===== src/rtl/div_pkg.sv =====
// Shared definitions for the signed restoring divider: default operand width
// and the controller state encoding.
package div_pkg;

   localparam int DIV_WIDTH = 32;

   typedef enum logic [1:0] {
      ST_IDLE,
      ST_CALC,
      ST_FINISH
   } div_state_t;

endpackage


===== src/rtl/div_step.sv =====
// One restoring-division iteration: shift the next dividend bit into the
// partial remainder, trial-subtract the divisor, keep the result if non-negative.
module div_step
   import div_pkg::*;
#(
   parameter int WIDTH = DIV_WIDTH
) (
   input  logic [WIDTH-1:0] rem,
   input  logic [WIDTH-1:0] quo,
   input  logic [WIDTH-1:0] divisor,
   output logic [WIDTH-1:0] rem_next,
   output logic [WIDTH-1:0] quo_next
);

   logic [WIDTH-1:0] shifted;
   logic [WIDTH:0]   diff;
   logic             borrow;

   assign shifted = {rem[WIDTH-2:0], quo[WIDTH-1]};
   assign diff    = {1'b0, shifted} - {1'b0, divisor};
   // A set remainder MSB means the shifted value already exceeds any divisor.
   assign borrow  = diff[WIDTH] & ~rem[WIDTH-1];

   assign rem_next = borrow ? shifted : diff[WIDTH-1:0];
   assign quo_next = {quo[WIDTH-2:0], ~borrow};

endmodule


===== src/rtl/div_unit.sv =====
// Multi-cycle signed divider: magnitudes are divided with one restoring step
// per cycle, then sign-corrected into hi (remainder) and lo (quotient).
module div_unit
   import div_pkg::*;
#(
   parameter int WIDTH = DIV_WIDTH
) (
   input  logic             clock,
   input  logic             reset,
   input  logic             start,
   input  logic [WIDTH-1:0] a,
   input  logic [WIDTH-1:0] b,
   output logic [WIDTH-1:0] hi,
   output logic [WIDTH-1:0] lo,
   output logic             busy,
   output logic             done,
   output logic             div_zero
);

   localparam int CW = $clog2(WIDTH);

   div_state_t       state_reg, state_next;
   logic [CW-1:0]    count_reg;
   logic [WIDTH-1:0] rem_reg, quo_reg, div_reg;
   logic             neg_q_reg, neg_r_reg;
   logic [WIDTH-1:0] hi_reg, lo_reg;
   logic             done_reg, div_zero_reg;

   logic [WIDTH-1:0] abs_a, abs_b;
   logic [WIDTH-1:0] rem_step, quo_step;
   logic [WIDTH-1:0] q_final, r_final;
   logic             b_zero;

   assign b_zero  = (b == '0);
   assign abs_a   = a[WIDTH-1] ? -a : a;
   assign abs_b   = b[WIDTH-1] ? -b : b;
   assign q_final = neg_q_reg ? -quo_reg : quo_reg;
   assign r_final = neg_r_reg ? -rem_reg : rem_reg;

   div_step #(.WIDTH(WIDTH)) u_step (
      .rem      (rem_reg),
      .quo      (quo_reg),
      .divisor  (div_reg),
      .rem_next (rem_step),
      .quo_next (quo_step)
   );

   always_comb begin
      state_next = state_reg;
      case (state_reg)
         ST_IDLE:   if (start && !b_zero) state_next = ST_CALC;
         ST_CALC:   if (count_reg == '0)  state_next = ST_FINISH;
         ST_FINISH: state_next = ST_IDLE;
         default:   state_next = ST_IDLE;
      endcase
   end

   always_ff @(posedge clock) begin
      if (reset) begin
         state_reg <= ST_IDLE;
      end else begin
         state_reg <= state_next;
      end
   end

   always_ff @(posedge clock) begin
      if (reset) begin
         count_reg    <= '0;
         rem_reg      <= '0;
         quo_reg      <= '0;
         div_reg      <= '0;
         neg_q_reg    <= 1'b0;
         neg_r_reg    <= 1'b0;
         hi_reg       <= '0;
         lo_reg       <= '0;
         done_reg     <= 1'b0;
         div_zero_reg <= 1'b0;
      end else begin
         done_reg     <= 1'b0;
         div_zero_reg <= 1'b0;
         case (state_reg)
            ST_IDLE: begin
               if (start && b_zero) begin
                  div_zero_reg <= 1'b1;
               end else if (start) begin
                  // The dividend magnitude is shifted out of quo_reg one bit per step.
                  rem_reg   <= '0;
                  quo_reg   <= abs_a;
                  div_reg   <= abs_b;
                  neg_r_reg <= a[WIDTH-1];
                  neg_q_reg <= a[WIDTH-1] ^ b[WIDTH-1];
                  count_reg <= CW'(WIDTH - 1);
               end
            end
            ST_CALC: begin
               rem_reg   <= rem_step;
               quo_reg   <= quo_step;
               count_reg <= count_reg - 1'b1;
            end
            ST_FINISH: begin
               hi_reg   <= r_final;
               lo_reg   <= q_final;
               done_reg <= 1'b1;
            end
            default: ;
         endcase
      end
   end

   assign hi       = hi_reg;
   assign lo       = lo_reg;
   assign busy     = (state_reg != ST_IDLE);
   assign done     = done_reg;
   assign div_zero = div_zero_reg;

endmodule


===== config.mk =====
export PLATFORM = ihp-sg13g2
export DESIGN_NAME = div_unit
export DESIGN_NICKNAME = d
export VERILOG_FILES = /design/src/rtl/div_pkg.sv /design/src/rtl/div_step.sv /design/src/rtl/div_unit.sv
export SDC_FILE = /design/constraint.sdc
export NUM_CORES = 1
export LEC_CHECK = 0
export ABC_AREA = 1
export BUFFER_PORTS_ARGS = -buffer_cell sg13g2_buf_2
export CAP_MARGIN = 20
export CORE_AREA = 30 30 313 203
export DETAILED_ROUTE_END_ITERATION = 8
export DIE_AREA = 0 0 343 233
export MAX_ROUTING_LAYER = Metal4
export SYNTH_ARGS = -nofsm -noshare
export SYNTH_HDL_FRONTEND = slang
export SYNTH_HIERARCHICAL = 1
export SYNTH_SLANG_ARGS = --single-unit
export TNS_END_PERCENT = 30

===== constraint.sdc =====
create_clock -name clock -period 3.4 [get_ports clock]
set_input_delay 0.51 -clock clock [delete_from_list [all_inputs] [get_ports clock]]
set_output_delay 0.51 -clock clock [all_outputs]
set_load 0.05 [all_outputs]

==> results of run 1 <==
-- power breakdown --
group / total [µW] / internal [µW] / switching (µW)
clock: 2900 / 2100 / 799
combinational: 863 / 316 / 547
sequential: 2950 / 2880 / 77.1
total: 6710 / 5290 / 1420
-- worst register-to-register path: cells and delay by family, from the launching register on --
family	cells	stage delay, ns
xor+xnor	1	0.26
flops	1	0.24
simple gates	10	2.18
compound gates	2	0.29
-- final cells by class --
cell class,count,area share
multi-input cells,1217,0.4242
tie cells,171,0.04774
clock inverters,11,0.002303
repair buffers,269,0.08472
inverters,157,0.03329
flip-flops and latches,171,0.3222
clock buffers,49,0.08549
-- final timing paths --
check | startpoint | slack, ns | to | depth (start not counted)
setup / recovery | quo_reg[1] | 0.30 | lo[27] | 13
hold / removal | count_reg[4] | 0.30 | state_reg[1] | 1
setup reg to reg | quo_reg[1] | 0.30 | lo[27] | 13
hold reg to reg | count_reg[4] | 0.30 | state_reg[1] | 1
-- kinds of logic after synthesis --
group,count (synthesis)
flops,171
buf+inv,276
compound gates,299
xor+xnor,117
simple gates,801
other cells,1
-- routing by layer --
metal   share of wire  global-route usage  up-vias
Metal1              -                   -     6066
Metal2           0.43              0.1551     4926
Metal3           0.56              0.1677      152
Metal4          0.012                   0        0
Metal5              0                   -        -
-- synthesized netlist by cell type, drive strengths merged (5+ instances only) --
master	number	area, µm²
a21oi	96	881.8
inv	157	865.5
nand2	352	2613
xor2	16	232.2
nand2b	28	259.5
nor2b	51	462.7
a21o	7	88.91
and3	5	63.50
and2	7	63.50
a22oi	66	716.0
xnor2	101	1466
nor3	75	723.9
nand4	14	152.4
nor2	188	1379
buf	119	1100
nand3	75	680.4
o21ai	130	1179
dfrbpq	171	8377
-- per-stage QoR --
stage / total power, µW / cells / util / cell area [µm²]
CTS: 6721 / 2045 / 0.5406 / 26000
global route: 6933 / 2045 / 0.5406 / 26000
floorplan: 3602 / 1835 / - / 22610
detailed placement: 3820 / 1985 / 0.4932 / 23720
finish: 6712 / 2045 / 0.5406 / 26000
global placement: 3804 / 1985 / 0.4932 / 23720
==> results.yml, run 1 <==
worst_setup_path:
  critical_path_arrival_ns: 3.26
  path_max_fanout: 5
  critical_path_class: "reg -> reg"
  crit_path_end_kind: "register"
  critPathMaxStageDelay_ns: 0.34
  critPathRequiredTime_ns: 3.56
  crit_buf_inv: 0
  path_cells: "nor2_1 -> nand4_1 -> nor3_1 -> nand4_1 -> nor3_1 -> nand4_1 -> nor3_1 -> nand4_1 -> nor3_1 -> nand3_1 -> o21ai_1 -> xnor2_1 -> a21oi_1"
  critPathTopFamily: "simple AND/OR/NAND/NOR gates"
  crit_slowest_cell: "nor3_1"
  start_kind: "register"
timing:
  final-max-slew-violation-count: 0
  setup_violations: 0
  skew_ns: 0.009472
  drv_fanout: 1
  finalCritPeriodShare: 0.9117
  post-route-min-period_ns: 3.100
  grt_setup_unrepaired: "false"
  worst_slack_ns: 0.3001
  fmax_ghz: 0.3226
  tightest_slew_ns: 0.5073
  hold-worst-slack_ns: 0.2991
  final_hold_viol_count: 0
  setup_tns_ns: 0
  slew_headroom: 0.7977
clock_network:
  ctsHoldBuffers: 0
  cts_resized: 0
  clk_pin_slew_ns: 0.02
  cts_tree: "built"
  cts-root-buf: "buf_16"
  clk_path_buf_depth: 3
  cts_buffers: 49
  cts_setup_buffers: 0
  cts_sinks: 171
  clock_latency_ns: 0.29
  h-tree-depth: 5
logic_synthesis:
  muxShareOfSynthArea: 0
  synth_compound_area_frac: 0.1341
  ys_seq_area_frac: 0.3919
  synth_cell_types: 32
  syn-instance-count: 1665
  yosysWarnings: 4
  synthSimpleGateAreaFrac: 0.3023
  synth-xor-area-share: 0.07945
  netlist_area_um2: 21380
  synth_ff_type: "dfrbpq_1"
  synth_comb_area_leader: "simple AND/OR/NAND/NOR gates"
  ys_ff_latch: 171
  syn_area_per_cell_um2: 12.84
die:
  num_rows: 45
  initial_core_util: 0.4446
  taps: 0
  pin_count: 134
  core-area_um2: 48090
  fp.dieH_um: 233
  fp.dieW_um: 343
  dieArea_um2: 79920
placed_design:
  dp_slack_ns: 0.03965
  place.detailed.hpwl_um: 41470
  routabilityCongestion: 0.6444
  port_buffers: 133
detailed_routing:
  drc_errors: 0
  post_drt_via_cell_ratio: 5.449
  vias: 11140
  wl_metal3_um: 27970
  ant_nets: 0
  wl_um: 50190
  dr.pass1.iters: 4
  wl_metal4_um: 624
  drt_iter0_drc: 392
  routedWlPerCell_um: 24.54
  wl_metal2_um: 21600
worst_hold_path:
  worstHoldPathType: "reg -> reg"
power:
  ir_drop_mv: 7.989
  power.leakage_uw: 1.497
  powerDensity_nw_per_um2: 258.2
global_routing:
  grt.total_usage: 0.1123
  grt_max_degree: 17
  grt_pass1_vias: 11820
  grt_pass1_wl_um: 75950
  grt_overflow: 0
  antenna_found_initial: 0
flow_run:
  cap_violations: 0
finish:
  final_cell_mix: "nand2_1, nor2_1, dfrbpq_1, tiehi, inv_1"
  antenna_cells: 0
  nFillCells: 2882
  multi_input_area_um2: 11030
  final_common_cell: "nand2_1"
  regArea_um2: 8377
  layout.nets: 2103
  drive_gt1_frac: 0.1076
  syn_to_final_growth_pct: 21.61
run_status:
  status: "finished with violations"
  violations: "fanout limit"
Note: power is estimated with default switching activity, not from simulation.
==> inputs of run 2 (changes only) <==
--- a/config.mk
+++ b/config.mk
@@ -5,12 +5,12 @@
 export SDC_FILE = /design/constraint.sdc
 export NUM_CORES = 1
 export LEC_CHECK = 0
-export ABC_AREA = 1
+export ABC_AREA = 0
 export BUFFER_PORTS_ARGS = -buffer_cell sg13g2_buf_2
 export CAP_MARGIN = 20
-export CORE_AREA = 30 30 313 203
+export CORE_AREA = 30 30 323 210
 export DETAILED_ROUTE_END_ITERATION = 8
-export DIE_AREA = 0 0 343 233
+export DIE_AREA = 0 0 353 240
 export MAX_ROUTING_LAYER = Metal4
 export SYNTH_ARGS = -nofsm -noshare
 export SYNTH_HDL_FRONTEND = slang
==> results.yml, run 2 <==
worst_setup_path:
  start_kind: "register"
  path_max_fanout: 8
  r2r_start: "rem_reg[11]"
  critPathTopFamily: "compound AO/OA/AOI/OAI gates"
  reg2reg_slack_ns: 0.53
  reg2reg_depth: 15
  critPathMaxStageDelay_ns: 0.36
  critical_path_class: "reg -> reg"
  crit_path_end_kind: "register"
  cp_common_cell: "a221oi_1"
  critPathRequiredTime_ns: 3.57
  crit_slowest_cell: "o21ai_1"
  crit_buf_inv: 2
  critical_path_arrival_ns: 3.04
  path_cells: "nand2b_2 -> a21o_1 -> a221oi_1 -> nor2_1 -> a221oi_1 -> nand3_1 -> a221oi_1 -> a221oi_1 -> o21ai_1 -> buf_1 -> buf_1 -> nand2_1 -> xnor2_1 -> a22oi_1 -> nor2_1"
  worst_r2r_endpoint: "rem_reg[15]"
detailed_routing:
  vias: 12330
  drc_errors: 0
  routedWlPerCell_um: 28.47
  dr.pass1.iters: 4
  wl_um: 57910
  post_drt_via_cell_ratio: 6.064
  ant_nets: 0
  drt_iter0_drc: 624
logic_synthesis:
  ys_seq_area_frac: 0.3644
  yosysWarnings: 4
  synth_common_cells: "nand2_1, o21ai_1, dfrbpq_1, nor2_1, a21oi_1"
  synth_top_cell_area_share: 0.3644
  synth_most_common_cell: "nand2_1"
  synth_ff_type: "dfrbpq_1"
  synth_cell_types: 36
  syn_area_per_cell_um2: 13.58
  netlist_area_um2: 22990
  yosys-top-cells-area: "dfrbpq_1, o21ai_1, nand2_1"
  ys_ff_latch: 171
  syn-instance-count: 1693
  synth_area_leader_cell: "dfrbpq_1"
die:
  core-area_um2: 51930
  fp.dieH_um: 240
  initial_core_util: 0.4427
  pin_count: 134
  num_rows: 47
  dieArea_um2: 84720
  taps: 0
  fp.dieW_um: 353
worst_hold_path:
  hold_depth: 2
  worstHoldPathType: "reg -> reg"
  whs_endpoint: "lo[26]"
  worst_hold_startpoint: "lo[26]"
timing:
  worst_slack_ns: 0.5257
  drv_fanout: 1
  final_hold_viol_count: 0
  skew_ns: 0.008329
  tightest_slew_ns: 0.6215
  slew_headroom: 0.7521
  finalCritPeriodShare: 0.8454
  fmax_ghz: 0.3479
  post-route-min-period_ns: 2.874
  grt_setup_unrepaired: "false"
  setup_violations: 0
  final-max-slew-violation-count: 0
  setup_tns_ns: 0
  hold-worst-slack_ns: 0.2784
power:
  ir_drop_mv: 5.676
  power.leakage_uw: 1.696
  powerDensity_nw_per_um2: 242.5
finish:
  antenna_cells: 0
  fin_util: 0.5223
  final_cell_mix: "nand2_1, o21ai_1, dfrbpq_1, tiehi, nor2_1"
  syn_to_final_growth_pct: 17.99
  drive_gt1_frac: 0.09489
  layout.nets: 2092
  final_common_cell: "nand2_1"
  stdcell_count: 2034
global_routing:
  grt_pass1_wl_um: 87240
  antenna_found_initial: 0
  grt_max_degree: 17
  grt.total_usage: 0.1209
  grt_overflow: 0
  grt_pass1_vias: 12870
clock_network:
  cts_sinks: 171
  clk_pin_slew_ns: 0.02
  cts-root-buf: "buf_16"
  cts_setup_buffers: 0
  clock_latency_ns: 0.30
  cts_resized: 0
  cts_buffers: 49
  clk_path_buf_depth: 3
  cts_tree: "built"
  ctsHoldBuffers: 0
  h-tree-depth: 5
placed_design:
  routabilityCongestion: 0.7007
  port_buffers: 133
  dp_cells: 1974
  place.detailed.hpwl_um: 47560
  dp_slack_ns: 0.5664
run_status:
  status: "finished with violations"
  violations: "fanout limit"
flow_run:
  cap_violations: 0
[run 2: cell types whose count changed after synthesis, sizes merged, moves of 24 or more]
cell / previous run / this run
o21ai: 130 / 184
a21oi: 96 / 135
xor2: 16 / 48
a22oi: 66 / 42
inv: 157 / 66
buf: 119 / 161
nor4: 2 / 38
nand2: 352 / 202
nor2: 188 / 157
[run 2: final cells by class]
cell class,count,area (µm²)
inverter,66,359.3
multi-input combinational,1294,12650
fill,3019,24810
tie,171,1241
timing repair buffer,272,2215
clock buffer,49,2223
clock inverter,11,59.88
sequential,171,8377
[run 2: logic make-up after synthesis]
family,Yosys count,share of synthesized area
AND/OR/NAND/NOR,745,0.2853
AO/OA/AOI/OAI,395,0.1664
buffers and inverters,227,0.08508
flip-flops,171,0.3644
XOR/XNOR,146,0.09219
multiplexers,8,0.006314
other,1,0.0003157
[run 2: stage by stage]
step	power, µW	area (µm²)
floorplan	3474	24220
global placement	3647	24840
detailed placement	3662	24840
CTS	6568	27130
global route	6758	27130
finish	6578	27130
[run 2: worst register-to-register path: stages (launching register included)]
cell	delay, ns
dfrbpq_1	0.28
nand2b_2	0.12
a21o_1	0.17
a221oi_1	0.18
nor2_1	0.07
a221oi_1	0.30
nand3_1	0.22
a221oi_1	0.21
a221oi_1	0.08
o21ai_1	0.36
buf_1	0.23
buf_1	0.19
nand2_1	0.10
xnor2_1	0.11
a22oi_1	0.09
nor2_1	0.05
[run 2: how the worst max path moves through the flow]
| stage | from | end | cells past startpoint |
|---|---|---|---|
| global placement | rem_reg[11] | rem_reg[13] | 15 |
| finish | rem_reg[11] | rem_reg[15] | 15 |
| detailed placement | rem_reg[11] | rem_reg[9] | 15 |
| floorplan | div_reg[12] | rem_reg[26] | 15 |
| CTS | rem_reg[11] | rem_reg[15] | 15 |
| global route | rem_reg[11] | rem_reg[8] | 15 |
[run 2: per-layer routing]
metal	track usage	vias up	routed length, µm
Metal5	-	-	0
Metal4	0.001195	0	1299
Metal3	0.1751	234	31630
Metal2	0.1719	5700	24980
Metal1	-	6400	-
[run 2: power breakdown]
part	internal (µW)	switching, µW	total, µW
registers	2850	101	2950
logic	260	457	717
clock network	2100	813	2910
